File: config.mk
export PLATFORM = asap7
export DESIGN_NAME = risc_v_mike_lsu
export DESIGN_NICKNAME = d
export VERILOG_FILES = /design/src/rtl/risc_v_mike_lsu.sv
export SDC_FILE = /design/constraint.sdc
export NUM_CORES = 1
export LEC_CHECK = 0
export ABC_AREA = 1
export BUFFER_PORTS_ARGS = -buffer_cell BUFx2_ASAP7_75t_R
export CORE_ASPECT_RATIO = 0.9
export CORE_MARGIN = 1.2
export CORE_UTILIZATION = 25
export CORNER = WC
export DETAILED_ROUTE_END_ITERATION = 8
export SLEW_MARGIN = 20
export SYNTH_ARGS = -nofsm -noshare
export SYNTH_HDL_FRONTEND = slang
export SYNTH_SLANG_ARGS = --single-unit
export TNS_END_PERCENT = 1
File: constraint.sdc
# times in ps, capacitances in fF
create_clock -name clk -period 350 [get_ports clk]
set_input_delay 0 -clock clk [delete_from_list [all_inputs] [get_ports clk]]
set_output_delay 0 -clock clk [all_outputs]
set_load 1 [all_outputs]
File: src/rtl/risc_v_mike_lsu.sv
// risc_v_mike_lsu
// Load/store unit sitting after the ALU. Accepts one memory op at a time from
// EX, runs a request/grant/response transaction on the data-memory port and
// returns exactly one response (data or error) to writeback.
//
// Ports
//   clk, rst            : clock, synchronous active-high reset
//   lsu_req_*           : valid/ready request from EX (we, funct3, addr, wdata, rd)
//   mem_req/we/addr/be/wdata : memory request, held stable until grant or timeout
//   mem_gnt             : memory accepted the request this cycle
//   mem_rvalid/rdata    : load data return (only honoured in WAIT)
//   lsu_rsp_*           : one-cycle response pulse with data, rd, err, byte address
//   lsu_busy            : high whenever the unit is not idle (pipeline hold)
module risc_v_mike_lsu #(
  parameter int TIMEOUT_CYC = 15,
  localparam int DATA_32_W = 32
) (
  input  logic                 clk,
  input  logic                 rst,
  input  logic                 lsu_req_valid,
  output logic                 lsu_req_ready,
  input  logic                 lsu_we,
  input  logic [2:0]           lsu_funct3,
  input  logic [DATA_32_W-1:0] lsu_addr,
  input  logic [DATA_32_W-1:0] lsu_wdata,
  input  logic [4:0]           lsu_rd,
  output logic                 mem_req,
  output logic                 mem_we,
  output logic [DATA_32_W-1:0] mem_addr,
  output logic [3:0]           mem_be,
  output logic [DATA_32_W-1:0] mem_wdata,
  input  logic                 mem_gnt,
  input  logic                 mem_rvalid,
  input  logic [DATA_32_W-1:0] mem_rdata,
  output logic                 lsu_rsp_valid,
  output logic [DATA_32_W-1:0] lsu_rsp_rdata,
  output logic [4:0]           lsu_rsp_rd,
  output logic                 lsu_rsp_err,
  output logic [DATA_32_W-1:0] lsu_rsp_addr,
  output logic                 lsu_busy
);

  localparam logic [1:0] S_IDLE = 2'd0;
  localparam logic [1:0] S_REQ  = 2'd1;
  localparam logic [1:0] S_WAIT = 2'd2;
  localparam logic [1:0] S_RESP = 2'd3;

  // Counter value of the last cycle allowed in REQ+WAIT before aborting.
  localparam logic [7:0] CNT_LAST = 8'(TIMEOUT_CYC - 1);

  logic [1:0]           state;
  logic                 we_q;
  logic [2:0]           funct3_q;
  logic [DATA_32_W-1:0] addr_q;
  logic [DATA_32_W-1:0] wdata_q;
  logic [4:0]           rd_q;
  logic [7:0]           cnt_q;
  logic [DATA_32_W-1:0] rsp_rdata_q;
  logic                 rsp_err_q;

  logic                 req_illegal;
  logic                 timeout_hit;
  logic                 in_req;
  logic [3:0]           lane_be;
  logic [DATA_32_W-1:0] lane_wdata;
  logic [DATA_32_W-1:0] shifted;
  logic [DATA_32_W-1:0] load_ext;

  // Decode whether an incoming request can never reach memory: reserved
  // widths, unsigned stores, and halfword/word accesses off their natural
  // alignment. Such requests are answered with an error straight from IDLE.
  always_comb begin
    req_illegal = 1'b0;
    case (lsu_funct3)
      3'b000:  req_illegal = 1'b0;
      3'b001:  req_illegal = lsu_addr[0];
      3'b010:  req_illegal = |lsu_addr[1:0];
      3'b100:  req_illegal = lsu_we;
      3'b101:  req_illegal = lsu_we | lsu_addr[0];
      default: req_illegal = 1'b1;
    endcase
  end

  // Store byte lanes: narrow data is replicated across the word so the
  // memory only has to honour the byte enables.
  always_comb begin
    lane_be    = 4'b1111;
    lane_wdata = wdata_q;
    case (funct3_q[1:0])
      2'b00: begin
        lane_be    = 4'b0001 << addr_q[1:0];
        lane_wdata = {4{wdata_q[7:0]}};
      end
      2'b01: begin
        lane_be    = 4'b0011 << {addr_q[1], 1'b0};
        lane_wdata = {2{wdata_q[15:0]}};
      end
      default: begin
        lane_be    = 4'b1111;
        lane_wdata = wdata_q;
      end
    endcase
  end

  // Load extraction: bring the addressed byte/halfword down to bit 0, then
  // sign- or zero-extend according to the latched width.
  always_comb begin
    shifted  = mem_rdata >> {addr_q[1:0], 3'b000};
    load_ext = shifted;
    case (funct3_q)
      3'b000:  load_ext = {{24{shifted[7]}}, shifted[7:0]};
      3'b100:  load_ext = {24'b0, shifted[7:0]};
      3'b001:  load_ext = {{16{shifted[15]}}, shifted[15:0]};
      3'b101:  load_ext = {16'b0, shifted[15:0]};
      default: load_ext = shifted;
    endcase
  end

  assign in_req      = (state == S_REQ);
  assign timeout_hit = (cnt_q == CNT_LAST);

  // Memory-side fields are forced to zero outside REQ so nothing stale leaks.
  assign mem_req   = in_req;
  assign mem_we    = in_req & we_q;
  assign mem_addr  = in_req ? {addr_q[31:2], 2'b00} : '0;
  assign mem_be    = in_req ? lane_be : 4'b0000;
  assign mem_wdata = in_req ? lane_wdata : '0;

  assign lsu_req_ready = (state == S_IDLE);
  assign lsu_busy      = (state != S_IDLE);
  assign lsu_rsp_valid = (state == S_RESP);
  assign lsu_rsp_rdata = rsp_rdata_q;
  assign lsu_rsp_err   = rsp_err_q;
  assign lsu_rsp_rd    = rd_q;
  assign lsu_rsp_addr  = addr_q;

  // Transaction FSM. The watchdog counts every REQ/WAIT cycle; a grant or
  // rvalid in the final allowed cycle still completes normally because the
  // completion branch is checked before the timeout branch.
  always_ff @(posedge clk) begin
    if (rst) begin
      state       <= S_IDLE;
      we_q        <= 1'b0;
      funct3_q    <= 3'b000;
      addr_q      <= '0;
      wdata_q     <= '0;
      rd_q        <= 5'd0;
      cnt_q       <= 8'd0;
      rsp_rdata_q <= '0;
      rsp_err_q   <= 1'b0;
    end else begin
      case (state)
        S_IDLE: begin
          if (lsu_req_valid) begin
            we_q        <= lsu_we;
            funct3_q    <= lsu_funct3;
            addr_q      <= lsu_addr;
            wdata_q     <= lsu_wdata;
            rd_q        <= lsu_rd;
            cnt_q       <= 8'd0;
            rsp_rdata_q <= '0;
            rsp_err_q   <= req_illegal;
            state       <= req_illegal ? S_RESP : S_REQ;
          end
        end
        S_REQ: begin
          cnt_q <= cnt_q + 8'd1;
          if (mem_gnt) begin
            state <= we_q ? S_RESP : S_WAIT;
          end else if (timeout_hit) begin
            rsp_err_q <= 1'b1;
            state     <= S_RESP;
          end
        end
        S_WAIT: begin
          cnt_q <= cnt_q + 8'd1;
          if (mem_rvalid) begin
            rsp_rdata_q <= load_ext;
            state       <= S_RESP;
          end else if (timeout_hit) begin
            rsp_err_q <= 1'b1;
            state     <= S_RESP;
          end
        end
        default: begin
          state <= S_IDLE;
        end
      endcase
    end
  end

endmodule

File: asap7_excerpts/config.mk
# From asap7/config.mk (excerpt)
# A value set with ?= is a default, which the design's own settings replace.
export DONT_USE_CELLS          = *x1p*_ASAP7* *xp*_ASAP7*
export DONT_USE_CELLS          += SDF* ICG*
export MIN_ROUTING_LAYER       ?= M2
export MIN_CLK_ROUTING_LAYER   ?= M4
export MAX_ROUTING_LAYER       ?= M7
File: asap7_excerpts/tech.lef
# From asap7/lef/asap7_tech_1x_201209.lef (excerpt)
LAYER M1
  TYPE ROUTING ;
  DIRECTION VERTICAL ;
  PITCH 0.036 ;
  WIDTH 0.018 ;
END M1
LAYER M2
  TYPE ROUTING ;
  DIRECTION HORIZONTAL ;
  WIDTH 0.018 ;
  PITCH 0.045 0.036 ;
END M2
LAYER M3
  TYPE ROUTING ;
  DIRECTION VERTICAL ;
  PITCH 0.036 ;
  WIDTH 0.018 ;
END M3
LAYER M4
  TYPE ROUTING ;
  DIRECTION HORIZONTAL ;
  PITCH 0.048 ;
  WIDTH 0.024 ;
END M4
LAYER M5
  TYPE ROUTING ;
  DIRECTION VERTICAL ;
  PITCH 0.048 ;
  WIDTH 0.024 ;
END M5
LAYER M6
  TYPE ROUTING ;
  DIRECTION HORIZONTAL ;
  PITCH 0.064 ;
  WIDTH 0.032 ;
END M6
LAYER M7
  TYPE ROUTING ;
  DIRECTION VERTICAL ;
  PITCH 0.064 ;
  WIDTH 0.032 ;
  TYPE ROUTING ;
  DIRECTION VERTICAL ;
END M7
# From asap7/lef/asap7sc7p5t_28_R_1x_220121a.lef (excerpt)
SITE asap7sc7p5t
  CLASS CORE ;
  SIZE 0.054 BY 0.270 ;
END asap7sc7p5t
File: asap7_excerpts/setRC.tcl
# From asap7/setRC.tcl (excerpt)
# kohm/um and fF/um, for estimates until the routed wires are extracted.
set_layer_rc -layer M2 -resistance 4.62311E-02 -capacitance 1.84542E-01
set_layer_rc -layer M3 -resistance 3.63251E-02 -capacitance 1.53955E-01
set_layer_rc -layer M4 -resistance 2.03083E-02 -capacitance 1.89434E-01
set_layer_rc -layer M5 -resistance 1.93005E-02 -capacitance 1.71593E-01
set_layer_rc -layer M6 -resistance 1.18619E-02 -capacitance 1.76146E-01
set_layer_rc -layer M7 -resistance 1.25311E-02 -capacitance 1.47030E-01
set_wire_rc -signal -resistance 3.23151E-02 -capacitance 1.73323E-01
set_wire_rc -clock -resistance 5.13971E-02 -capacitance 1.44549E-01
File: asap7_excerpts/cells.lib
/* Parts of the Liberty data used for synthesis and timing (excerpt, values as in the source). It
   holds, for a selection of cell families, the type with the most instances after synthesis (run
   1). Some cells of the worst setup path after synthesis (run 1) are included. Delay tables are
   given for some arcs of that path. The other tables are samples, cut to their first index points.
   Units and nominal conditions, the same in each file, are given once. Other cells, attributes and
   tables are omitted. */
/* asap7/lib/NLDM/asap7sc7p5t_INVBUF_RVT_SS_nldm_220122.lib.gz */
library (asap7sc7p5t_INVBUF_RVT_SS_nldm_211120) {
  delay_model : table_lookup;
  capacitive_load_unit (1,ff);
  leakage_power_unit : "1pW";
  time_unit : "1ps";
  voltage_unit : "1V";
  nom_temperature : 100;
  nom_voltage : 0.63;
  operating_conditions (PVT_0P63V_100C) {
    process : 1;
    temperature : 100;
    voltage : 0.63;
  }
  lu_table_template (delay_template_7x7_x1) {
    variable_1 : input_net_transition;
    variable_2 : total_output_net_capacitance;
  }
  cell (BUFx3_ASAP7_75t_R) {
    area : 0.08748;
    pin (Y) {
      direction : output;
      function : "A";
      timing () {
        related_pin : "A";
        timing_sense : positive_unate;
        timing_type : combinational;
        cell_rise (delay_template_7x7_x1) {
          index_1 ("5, 10, 20, 40, 80, 160, 320");
          index_2 ("1.44, 2.88, 5.76, 11.52, 23.04, 46.08, 92.16");
          values ( \
            "21.6123, 25.3873, 32.0785, 44.7256, 69.5331, 118.873, 217.384", \
            "23.3848, 27.1437, 33.8478, 46.5008, 71.3093, 120.657, 219.173", \
            "27.1431, 30.8771, 37.5719, 50.2205, 75.0318, 124.384, 222.905", \
            "33.8486, 37.6256, 44.2903, 56.9299, 81.7746, 131.14, 229.669", \
            "43.5504, 47.4832, 54.324, 67.0602, 91.8163, 141.166, 239.709", \
            "57.0291, 61.3566, 68.4197, 81.1013, 105.991, 155.123, 253.688", \
            "75.1665, 80.082, 87.7301, 100.672, 125.284, 174.562, 273.628" \
          );
        }
      }
    }
    pin (A) {
      direction : input;
      capacitance : 0.587707;
    }
  }
  cell (INVx1_ASAP7_75t_R) {
    area : 0.04374;
    leakage_power () {
      value : 707.158;
    }
    pin (Y) {
      direction : output;
      function : "!A";
    }
    pin (A) {
      direction : input;
      capacitance : 0.578766;
    }
  }
}
/* asap7/lib/NLDM/asap7sc7p5t_OA_RVT_SS_nldm_211120.lib.gz */
library (asap7sc7p5t_OA_RVT_SS_nldm_211120) {
  cell (OA21x2_ASAP7_75t_R) {
    area : 0.10206;
    leakage_power () {
      value : 2495.68;
    }
    pin (Y) {
      direction : output;
      function : "(A1 * B) + (A2 * B)";
    }
    pin (A1) {
      direction : input;
      capacitance : 0.513005;
    }
    pin (A2) {
      direction : input;
      capacitance : 0.542924;
    }
    pin (B) {
      direction : input;
      capacitance : 0.531608;
    }
  }
}
/* asap7/lib/NLDM/asap7sc7p5t_SEQ_RVT_SS_nldm_220123.lib */
library (asap7sc7p5t_SEQ_RVT_SS_nldm_220123) {
  power_lut_template (passive_power_template_7x1) {
    variable_1 : input_transition_time;
  }
  cell (DFFHQNx1_ASAP7_75t_R) {
    area : 0.2916;
    leakage_power () {
      value : 3148.24;
    }
    pin (QN) {
      direction : output;
      function : "IQN";
    }
    pin (CLK) {
      direction : input;
      capacitance : 0.446638;
      internal_power () {
        when : "(!D * !QN)";
        fall_power (passive_power_template_7x1) {
          index_1 ("5, 10, 20");
          values ( \
            "0.451302, 0.449199, 0.445102" \
          );
        }
      }
    }
    pin (D) {
      direction : input;
      capacitance : 0.524726;
    }
    ff (IQN,IQNN) {
      clocked_on : "CLK";
      next_state : "!D";
    }
  }
}
/* asap7/lib/NLDM/asap7sc7p5t_SIMPLE_RVT_SS_nldm_211120.lib.gz */
library (asap7sc7p5t_SIMPLE_RVT_SS_nldm_211120) {
  lu_table_template (delay_template_7x7_x1) {
    variable_1 : input_net_transition;
    variable_2 : total_output_net_capacitance;
  }
  cell (AND2x6_ASAP7_75t_R) {
    area : 0.17496;
    pin (Y) {
      direction : output;
      function : "(A * B)";
      timing () {
        related_pin : "B";
        timing_sense : positive_unate;
        timing_type : combinational;
        cell_fall (delay_template_7x7_x1) {
          index_1 ("5, 10, 20, 40, 80, 160, 320");
          index_2 ("5.76, 11.52, 23.04, 46.08, 92.16, 184.32, 368.64");
          values ( \
            "35.1856, 41.4649, 52.0379, 71.3957, 108.982, 183.672, 332.809", \
            "36.7994, 43.0549, 53.6383, 72.9932, 110.597, 185.308, 334.47", \
            "40.2615, 46.51, 57.1135, 76.4671, 114.084, 188.834, 337.942", \
            "47.6826, 53.9224, 64.5459, 83.9207, 121.529, 196.223, 345.38", \
            "60.5467, 66.9979, 77.6526, 96.9901, 134.445, 209.113, 358.269", \
            "78.1794, 85.1477, 96.3761, 115.761, 153.34, 228.227, 377.164", \
            "101.839, 109.547, 121.638, 142.038, 179.74, 254.597, 403.07" \
          );
        }
      }
    }
    pin (A) {
      direction : input;
      capacitance : 0.952092;
    }
    pin (B) {
      direction : input;
      capacitance : 0.914544;
    }
  }
  cell (NAND2x1_ASAP7_75t_R) {
    area : 0.08748;
    leakage_power () {
      value : 1019.9;
    }
    pin (Y) {
      direction : output;
      function : "(!A) + (!B)";
    }
    pin (A) {
      direction : input;
      capacitance : 0.924899;
    }
    pin (B) {
      direction : input;
      capacitance : 0.924444;
    }
  }
  cell (NOR2x1_ASAP7_75t_R) {
    area : 0.08748;
    leakage_power () {
      value : 1352.53;
    }
    pin (Y) {
      direction : output;
      function : "(!A * !B)";
    }
    pin (A) {
      direction : input;
      capacitance : 0.940205;
    }
    pin (B) {
      direction : input;
      capacitance : 0.955654;
    }
  }
}
* After elaboration in Yosys (flattened, before gate mapping)
Index checks and enable logic that the tools add are counted.
Operators by class: $add $sub $neg 1, shift-type cells 3, bitwise logic cells 2, reduce and logical (&&, ||, !) cells 14, multiplexer cells 24, equality and inequality tests 16
Operators with widths (count):
- $mux 32 | 4
- $pmux 32 s2 | 2
- $pmux 32 s4 | 1
- $shr 32x5->32 | 1
- $pmux 8 s2 | 1
- $eq 3x3->1 const B | 4
- $mux 2 | 5
- $add 8x1->8 const B | 1
- $eq 8x4->1 const B | 1
- $mux 8 | 1
- $ne 2x2->1 const B | 4
- $pmux 4 s2 | 1
- $eq 3x1->1 const B | 2
- $logic_not 3->1 | 2
- $pmux 2 s3 | 1
- $reduce_bool 2->1 | 3
- $mux 1 | 5
- $pmux 1 s5 | 1
- $eq 2x1->1 const B | 2
- $eq 2x2->1 const B | 2
- $logic_not 2->1 | 2
- $mux 4 | 1
- $reduce_and 2->1 | 2
- $reduce_and 4->1 | 1
- other kinds (9) | 10
Word-level totals: input bits 110, register bits 116, output and inout bits 143, logic and storage cells 69

* Longest topological paths before layout
Gate-level depths: netlist (run 1).
depth after elaboration 5, depth in mapped cells 9, mapped depth without buffers 8

* Worst setup path after synthesis (run 1)
Ideal clock, no wire load.
path type reg-to-reg, from register state[0], to register rsp_rdata_q[2] (netlist: lsu_rsp_rdata[2]), buffers on the path 1, clock period less this slack 359.2 ps, setup time 28.3 ps, arrival 330.9 ps, data required time 321.7 ps, stages on the path, launching flop included 8, path slack -9.2 ps, path through DFFHQNx1 INVx2 NOR2x2 AND2x6 NOR2x2 BUFx3 AND2x2 OA21x2
On the way: cells in the longest elaborated chain, start to end 3, elaborated cells between the ends (all ways) 7, those cells by class eq/ne (3); mux (1); reduce/logical (3)
RTL lines:
- start: declaration | RTL line 51 | logic [1:0] state;
- start signal: assignment | RTL line 163 | state <= req_illegal ? S_RESP : S_REQ;
- start signal: assignment | RTL line 169 | state <= we_q ? S_RESP : S_WAIT;
- $eq 2x2->1 or $logic_not 2->1 (tied branches) | RTL line 152 | case (state)
- $ne 2x2->1 (no source line) or $reduce_bool 2->1 (tied branches)
- $reduce_and 3->1 (no source line)
- end signal: assignment | RTL line 178 | rsp_rdata_q <= load_ext;
- end: declaration | RTL line 58 | logic [DATA_32_W-1:0] rsp_rdata_q;
Several ways; a longest one is shown, not always the timed one. A chain may end at the register's enable or synchronous reset.

* Final worst setup path (run 1)
from register funct3_q[1], to output port mem_wdata[27]
On the way: cells in the longest elaborated chain, start to end 3, elaborated cells between the ends (all ways) 4, those cells by class eq/ne (1); mux (2); reduce/logical (1)
RTL lines:
- start: declaration | RTL line 53 | logic [2:0] funct3_q;
- start signal: assignment | RTL line 156 | funct3_q <= lsu_funct3;
- $eq 2x1->1 or $logic_not 2->1 (tied branches) | RTL line 89 | case (funct3_q[1:0])
- $pmux 32 s2 * | RTL line 89
- $mux 32 * | RTL line 127 | assign mem_wdata = in_req ? lane_wdata : '0;
- end: declaration | RTL line 31 | output logic [DATA_32_W-1:0] mem_wdata,
Mark *: on every way between the ends. The rest lies on a longest branch, timed or not.

* Cells and area after synthesis (run 1), for the excerpt's cell types
Instances and area:
- OA21x2 | count 193, total area 19.698 µm²
- DFFHQNx1 | count 116, total area 33.826 µm²
- INVx1 | count 116, total area 5.074 µm²
- NOR2x1 | count 95, total area 8.311 µm²
- NAND2x1 | count 56, total area 4.899 µm²
- BUFx3 | count 11, total area 0.962 µm²
- AND2x6 | count 1, total area 0.175 µm²
- types not in the excerpt (28) | count 243, total area 25.967 µm²
- all cells | count 831, total area 98.911 µm²

* Cell delays on the worst setup path before layout (run 1)
Ideal clock, no wire load.
Launch: path type reg-to-reg, clock arrival at the launching flip-flop 0.0 ps
Arcs:
- DFFHQNx1 | timing arc CLK -> QN, transitions rise -> fall, input slew 0.0 ps, load 3.95 fF, cell delay 95.6 ps, arrival at the output 95.6 ps
- INVx2 | timing arc A -> Y, transitions fall -> rise, input slew 64.8 ps, load 3.84 fF, cell delay 35.7 ps, arrival at the output 131.3 ps
- NOR2x2 | timing arc B -> Y, transitions rise -> fall, input slew 43.4 ps, load 2.84 fF, cell delay 26.7 ps, arrival at the output 157.9 ps
- AND2x6 | timing arc B -> Y, transitions fall -> fall, input slew 25.8 ps, load 6.22 fF, cell delay 42.9 ps, arrival at the output 200.8 ps
- NOR2x2 | timing arc B -> Y, transitions fall -> rise, input slew 21.0 ps, load 3.27 fF, cell delay 23.1 ps, arrival at the output 223.9 ps
- BUFx3 | timing arc A -> Y, transitions rise -> rise, input slew 31.9 ps, load 6.67 fF, cell delay 43.6 ps, arrival at the output 267.5 ps
- AND2x2 | timing arc B -> Y, transitions rise -> rise, input slew 37.8 ps, load 0.54 fF, cell delay 35.0 ps, arrival at the output 302.4 ps
- OA21x2 | timing arc A2 -> Y, transitions rise -> rise, input slew 13.0 ps, load 0.52 fF, cell delay 28.5 ps, arrival at the output 330.9 ps
End of the path: arrival 330.9 ps, data required time 321.7 ps, path slack -9.2 ps

==> results.tsv, run 1 <==
stage	metric	value	unit
yosys	top_reg_cell synth	DFFHQNx1	
finish	commonest cells after routing, fill and taps aside	645 x BUFx2, 193 x OA21x2, 115 x DFFHQNx1	
cts	Num CTS Buffers	17	
floorplanning	site row count	69	
timing	Worst slew margin	0.355	
critical_path	Setup crit start	funct3_q[1]$_SDFFE_PP0P_	
floorplanning	Core ar.	389	um^2
floorplanning	Die Y	21.3	um
detailed_routing	drt drc	0	
timing	fmax	2.22	GHz
floorplanning	Initial Util	0.254	
critical_path	CP Max Fanout	5	
finish	nets@finish	1626	
timing	min cycle time layout	450	ps
finish	diode count	0	
place	Port-buffer cells	250	
floorplanning	die width	23.4	um
place	RePlAce Congestion	0.551	
detailed_routing	DR WL/cell	2.04	um
cts	H-Tree Depth	4	
run_status	outcome	complete, but fails checks	
critical_path	kind of critical path	reg2out	
yosys	Post-synth ARST share	0	
timing	fin. max-slew vios	0	
global_routing	All-Layer GR Usage	0.0785	
timing	Setup Skew	8.13	ps
cts	TritonCTS Sinks	116	
floorplanning	Die Area	497	um^2
global_routing	first-pass GRT wire length	4900	um
critical_path	critical path's top delay family	buffers and inverters	
floorplanning	Ports	253	
timing	Tcrit/Tclk final	1.28	
timing	fin worst setup slack	-99.6	ps
global_routing	GRT overflow	0	
detailed_routing	Routed WL	3390	um
cts	CTS tree	built	
critical_path	crit path launch type	flop	
detailed_routing	routed vias	10200	
finish	commonest non-fill, non-tap cell in the layout	BUFx2	
min_path	HP Start	mem_rdata[14]	
min_path	HP Class	in2reg	
yosys	#FFs+latches synth	116	
critical_path	crit path cell chain	BUFx3, BUFx6f, NAND2x2, NOR2x1, AO21x1, OA21x2, BUFx3	
pwr	Max VDD drop	3320	uV
run_status	failing checks	setup timing	
detailed_routing	drt first pass iters	4	
critical_path	Data arrival, critical path	450	ps
yosys	Synth Instances	831	
detailed_routing	DRT iter0 DRCs	125	
yosys	Netlist cell types	35	
critical_path	CP max stage delay	94	ps
finish	fin area	161	um^2
detailed_routing	Routed Antenna Nets	0	
critical_path	Critical Path Sink Type	primary output	
detailed_routing	vias per cell	6.13	
cts	root buffer cell	BUFx4	
yosys	synthesized area per cell	0.119	um^2
place	dpl hpwl	2260	um
timing	RSZ-0062 raised after global routing	true	
yosys	Seq/Total Area, Yosys	0.342	
timing	Slew @ Worst Pin	206	ps
timing	# setup viols final	101	
timing	Hold Fails Final Rpt	0	
cts	Skew-Pair Late Insertion Delay	128	ps
finish	Core Util, Final	0.414	
cts	clock-pin slew on the worst setup and hold paths	22	ps
yosys	Mapped Area	98.9	um^2
global_routing	largest net degree at the start of global routing	28	
critical_path	CP bufs+invs	3	
finish	share of cells above drive strength 1	0.660	
flow_run	max cap viols	0	
critical_path	Slowest cell on crit path	DFFHQNx1	
timing	worst hold slack	3.79	ps
place	Post-Place Cell Area	123	um^2
finish	Area Growth Syn to Fin	63.1	%
pwr	Pleak	2.29	uW
global_routing	vias in the first global route	9256	
critical_path	worst endpoint required time	350	ps
cts	CTS max path bufs	2	
yosys	Ys Warns	1	
pwr	cell area power density	8020	nW/um^2
critical_path	most frequent CP cell	BUFx3	
critical_path	RR Startpoint	funct3_q[1]$_SDFFE_PP0P_	
==> state kept, by name, summed over array words and instances (netlist names) <==
register       cells
cnt_q              8
funct3_q           3
lsu_rsp_addr      32
lsu_rsp_err        1
lsu_rsp_rd         5
lsu_rsp_rdata     32
state              2
wdata_q           32
we_q               1
==> synth_stat cells, types with 2 or more instances <==
cell type | instances | area [um^2]
INVx1 | 116 | 5.07
NOR2x1 | 95 | 8.31
AND3x1 | 14 | 1.22
NAND2x1 | 56 | 4.90
NOR2x2 | 3 | 0.437
AND4x1 | 2 | 0.204
BUFx4f | 3 | 0.350
OAI21x1 | 35 | 4.08
BUFx3 | 11 | 0.962
AOI211x1 | 5 | 0.875
AOI21x1 | 55 | 6.42
OA21x2 | 193 | 19.7
OA211x2 | 2 | 0.233
BUFx12f | 6 | 1.57
OR3x1 | 2 | 0.175
NAND2x2 | 4 | 0.583
AO21x1 | 29 | 2.54
BUFx2 | 40 | 2.92
NAND3x1 | 3 | 0.481
DFFHQNx1 | 116 | 33.8
BUFx6f | 2 | 0.292
INVx2 | 5 | 0.292
AND2x2 | 22 | 1.92
==> routing by layer <==
metal,vias to the layer above,wire length (um),GRT usage
M2,5360,1210,0.165
M5,2,144,0.0255
M4,162,388,0.0398
M1,4042,-,-
M6,0,0,0
M7,-,0,0
M3,650,1650,0.153
==> per-stage QoR <==
step | setup slack (ps) | instances | power (uW) | setup TNS, ps
finish | -99.6 | 1666 | 1290 | -5294
global route | -125 | 1666 | 1330 | -8010
CTS | -100 | 1545 | 1270 | -5764
detailed placement | -15.1 | 1237 | 795 | -228
global placement | -10.3 | 1237 | 795 | -157
floorplan | -4.42 | 832 | 684 | -44.0
==> power by group <==
part,internal (uW),switching [uW],leakage [uW],total (uW)
Clock,273,138,0.123,411
Combinational,259,235,1.85,496
Sequential,366,20.7,0.314,387
==> final cells by class <==
class	instances	area, um^2
Clock inverter	2	0.175
Tie cell	2	0.0875
Fill cell	1786	228
Tap cell	138	4.02
Multi-Input combinational cell	527	53.7
Sequential cell	116	33.8
Clock buffer	29	5.85
Timing Repair Buffer	728	57.7
Inverter	124	5.89
==> repair_timing <==
action                                  4_1_cts  5_1_grt
endpoints found under the setup margin      103      182
pin swaps                                     9        4
resized for setup                            79       10
setup buffers                                16        0
hold endpoints to repair                    113       70
hold buffers                                259      121
gates cloned                                  2        0
==> path summary, 6_finish.rpt <==
check,slack (ps),cells after the start,to
min reg2reg,101,1,cnt_q[2]$_SDFFE_PP0P_
max,-100,7,mem_wdata[27]
min,4,7,lsu_rsp_rdata[14]$_SDFFE_PP0P_
max reg2reg,-38,8,lsu_rsp_rdata[22]$_SDFFE_PP0P_
==> tightest hold or removal path, stage by stage <==
cell and delay (ps):
BUFx2 23, BUFx2 28, AND2x2 29, AOI211x1 18, NOR2x1 20, OAI21x1 21
AOI21x1 13
==> kinds of logic after synthesis <==
family	share of synthesized area
AO/OA/AOI/OAI	0.347
buffers and inverters	0.121
flip-flops	0.342
other	0.000442
AND/OR/NAND/NOR	0.190
Note: power is estimated with default switching activity, not from simulation.
==> run 2, diff against run 1 <==
ABC_AREA = not set   (was 1)
==> run 2 against run 1 <==
  * Final cell count shrank 5.3%
  * Hold slack gained 0.77 ps
  * Count of clock-buffer cells in the layout down 9
  * Total power shrank 7.7%
  * Die area increased by 2.3%
  * The run still ends with setup timing unresolved
  * Fmax rose by 1.1%
  * Worst setup slack gained 5.0 ps
  * Combinational power is 12% lower
  * Utilization is 2.8 points lower
  * Synthesized cell count rose by 5.1%
  * Sequential cell count unchanged
==> results.tsv, run 2 <==
stage	metric	value	unit
run_status	outcome	complete, but fails checks	
run_status	failing checks	setup timing	
cts	clock-pin slew on the worst setup and hold paths	24	ps
yosys	Commonest cells post-synth	148 x BUFx2, 116 x DFFHQNx1, 111 x OA211x2	
flow_run	max cap viols	0	
detailed_routing	routed vias	10200	
place	# placed instances	1169	
finish	Final Non-Filler Cells	1577	
place	RePlAce Congestion	0.551	
yosys	top_reg_cell synth	DFFHQNx1	
global_routing	first-pass GRT wire length	4990	um
critical_path	R2R depth	9	
timing	Worst slew margin	0.449	
timing	fmax	2.25	GHz
critical_path	Critical Path Sink Type	primary output	
detailed_routing	drt drc	0	
place	pre-CTS WS	-32.1	ps
timing	Slew @ Worst Pin	176	ps
yosys	Netlist cell types	34	
cts	CTS max path bufs	2	
finish	commonest cells after routing, fill and taps aside	619 x BUFx2, 112 x DFFHQNx1, 111 x OA211x2	
pwr	Max VDD drop	3460	uV
detailed_routing	DRT iter0 DRCs	230	
pwr	cell area power density	7730	nW/um^2
yosys	Seq/Total Area, Yosys	0.334	
min_path	HP Class	in2reg	
critical_path	worst endpoint required time	350	ps
place	Post-Place Cell Area	117	um^2
global_routing	vias in the first global route	9010	
floorplanning	Ports	253	
finish	commonest non-fill, non-tap cell in the layout	BUFx2	
finish	Area Growth Syn to Fin	52.2	%
critical_path	crit path launch type	flop	
place	Port-buffer cells	250	
cts	TritonCTS Sinks	116	
cts	CTS tree	built	
place	dpl hpwl	2340	um
yosys	Ys Warns	1	
critical_path	kind of critical path	reg2out	
timing	Setup TNS	-7238	ps
timing	fin worst setup slack	-94.6	ps
timing	RSZ-0062 raised after global routing	true	
finish	Core Util, Final	0.386	
yosys	synthesized area per cell	0.116	um^2
finish	fin area	154	um^2
finish	share of cells above drive strength 1	0.682	
yosys	top-count cell post-synth	BUFx2	
detailed_routing	vias per cell	6.49	
critical_path	internal reg-to-reg setup slack	-51	ps
detailed_routing	Routed Antenna Nets	0	
timing	fin. max-slew vios	0	
detailed_routing	Routed WL	3560	um
critical_path	Setup crit start	funct3_q[1]$_SDFFE_PP0P_	
cts	Num CTS Buffers	17	
yosys	Yosys top cell area share	0.334	
yosys	Synth Instances	873	
yosys	main area contributors after synthesis	DFFHQNx1 33%, OA211x2 13%, BUFx2 11%	
detailed_routing	DR WL/cell	2.26	um
global_routing	GRT overflow	0	
cts	root buffer cell	BUFx4	
critical_path	end point of the critical path	mem_wdata[14]	
detailed_routing	drt first pass iters	4	
timing	Setup Skew	7.90	ps
critical_path	CP Max Fanout	8	
pwr	Pleak	2.13	uW
timing	Tcrit/Tclk final	1.27	
critical_path	r2r endpoint	wdata_q[13]$_SDFFE_PP0P_	
floorplanning	Initial Util	0.253	
timing	Hold Fails Final Rpt	0	
floorplanning	Die Y	21.5	um
yosys	#FFs+latches synth	116	
timing	# setup viols final	180	
floorplanning	Core ar.	400	um^2
cts	Skew-Pair Late Insertion Delay	128	ps
timing	min cycle time layout	445	ps
critical_path	RR Startpoint	state[1]$_SDFFE_PP0P_	
critical_path	Data arrival, critical path	445	ps
yosys	Synth area leader	DFFHQNx1	
yosys	Mapped Area	101	um^2
floorplanning	Die Area	508	um^2
global_routing	All-Layer GR Usage	0.0786	
yosys	Post-synth ARST share	0	
floorplanning	die width	23.6	um
finish	diode count	0	
cts	H-Tree Depth	4	
floorplanning	site row count	70	
finish	nets@finish	1534	
global_routing	largest net degree at the start of global routing	48	
==> run 2: worst max-delay path, cell delays in order, from the launching register on <==
cell      delay [ps]
DFFHQNx2         104
BUFx6f            38
NAND2x2           24
BUFx6f            42
NAND2x1           17
OA211x2           55
BUFx3             31
==> run 2: through the flow <==
step | hold WS (ps) | total power (uW)
floorplan | 19.8 | 664
global placement | 54.3 | 732
detailed placement | 53.9 | 734
CTS | -32.0 | 1170
global route | -0.147 | 1230
finish | 4.56 | 1190
==> run 2: power breakdown <==
part / total [uW] / internal [uW] / switching (uW)
logic: 438 / 244 / 192
registers: 376 / 359 / 17.3
clock network: 379 / 218 / 162
total: 1190 / 820 / 371
==> run 2: cell type report <==
type	instances	area, um^2
tie	2	0.0875
sequential	116	33.9
clock inverter	12	1.92
tap	140	4.08
inverter	107	4.88
clock buffer	20	4.21
fill	1809	246
multi-input combinational	480	49.7
timing repair buffer	700	55.6
==> run 2: logic make-up (layout without fill, tap and decap cells) <==
logic type / count (synthesis) / in the layout / share of synthesized area
XOR/XNOR: 2 / 2 / 0.00331
AND/OR/NAND/NOR: 242 / 242 / 0.211
other: 1 / 2 / 0.000431
buffers and inverters: 276 / 839 / 0.181
AO/OA/AOI/OAI: 236 / 236 / 0.270
flip-flops: 116 / 116 / 0.334
==> run 2: routing by layer <==
metal	GRT usage	part of all wire	up-vias	wire, um
M1	-	-	3955	-
M2	0.176	0.37	5368	1320
M3	0.152	0.48	765	1710
M4	0.0365	0.12	150	412
M5	0.0189	0.035	0	123
M6	0	0	0	0
M7	0	0	-	0
==> run 2: how the worst min path moves through the flow <==
stage | startpoint | to | slack (ps) | depth (start not counted)
final | mem_rdata[27] | lsu_rsp_rdata[27]$_SDFFE_PP0P_ | 5 | 6
after global routing | mem_rdata[27] | lsu_rsp_rdata[27]$_SDFFE_PP0P_ | -0.1 | 6
after CTS | lsu_wdata[0] | wdata_q[0]$_SDFFE_PP0P_ | -32 | 4
after detailed placement | mem_rdata[24] | lsu_rsp_rdata[24]$_SDFFE_PP0P_ | 54 | 3
after global placement | mem_rdata[24] | lsu_rsp_rdata[24]$_SDFFE_PP0P_ | 54 | 3
after floorplan | mem_rdata[28] | lsu_rsp_rdata[28]$_SDFFE_PP0P_ | 20 | 2
==> run 2: timing repair <==
action | 4_1_cts | 5_1_grt
pin swaps | 20 | 24
endpoints found under the setup margin | 182 | 187
setup buffers | 8 | 0
gates cloned | 3 | 0
resized for setup | 86 | 26
hold buffers | 243 | 122
endpoints found under the hold margin | 115 | 69
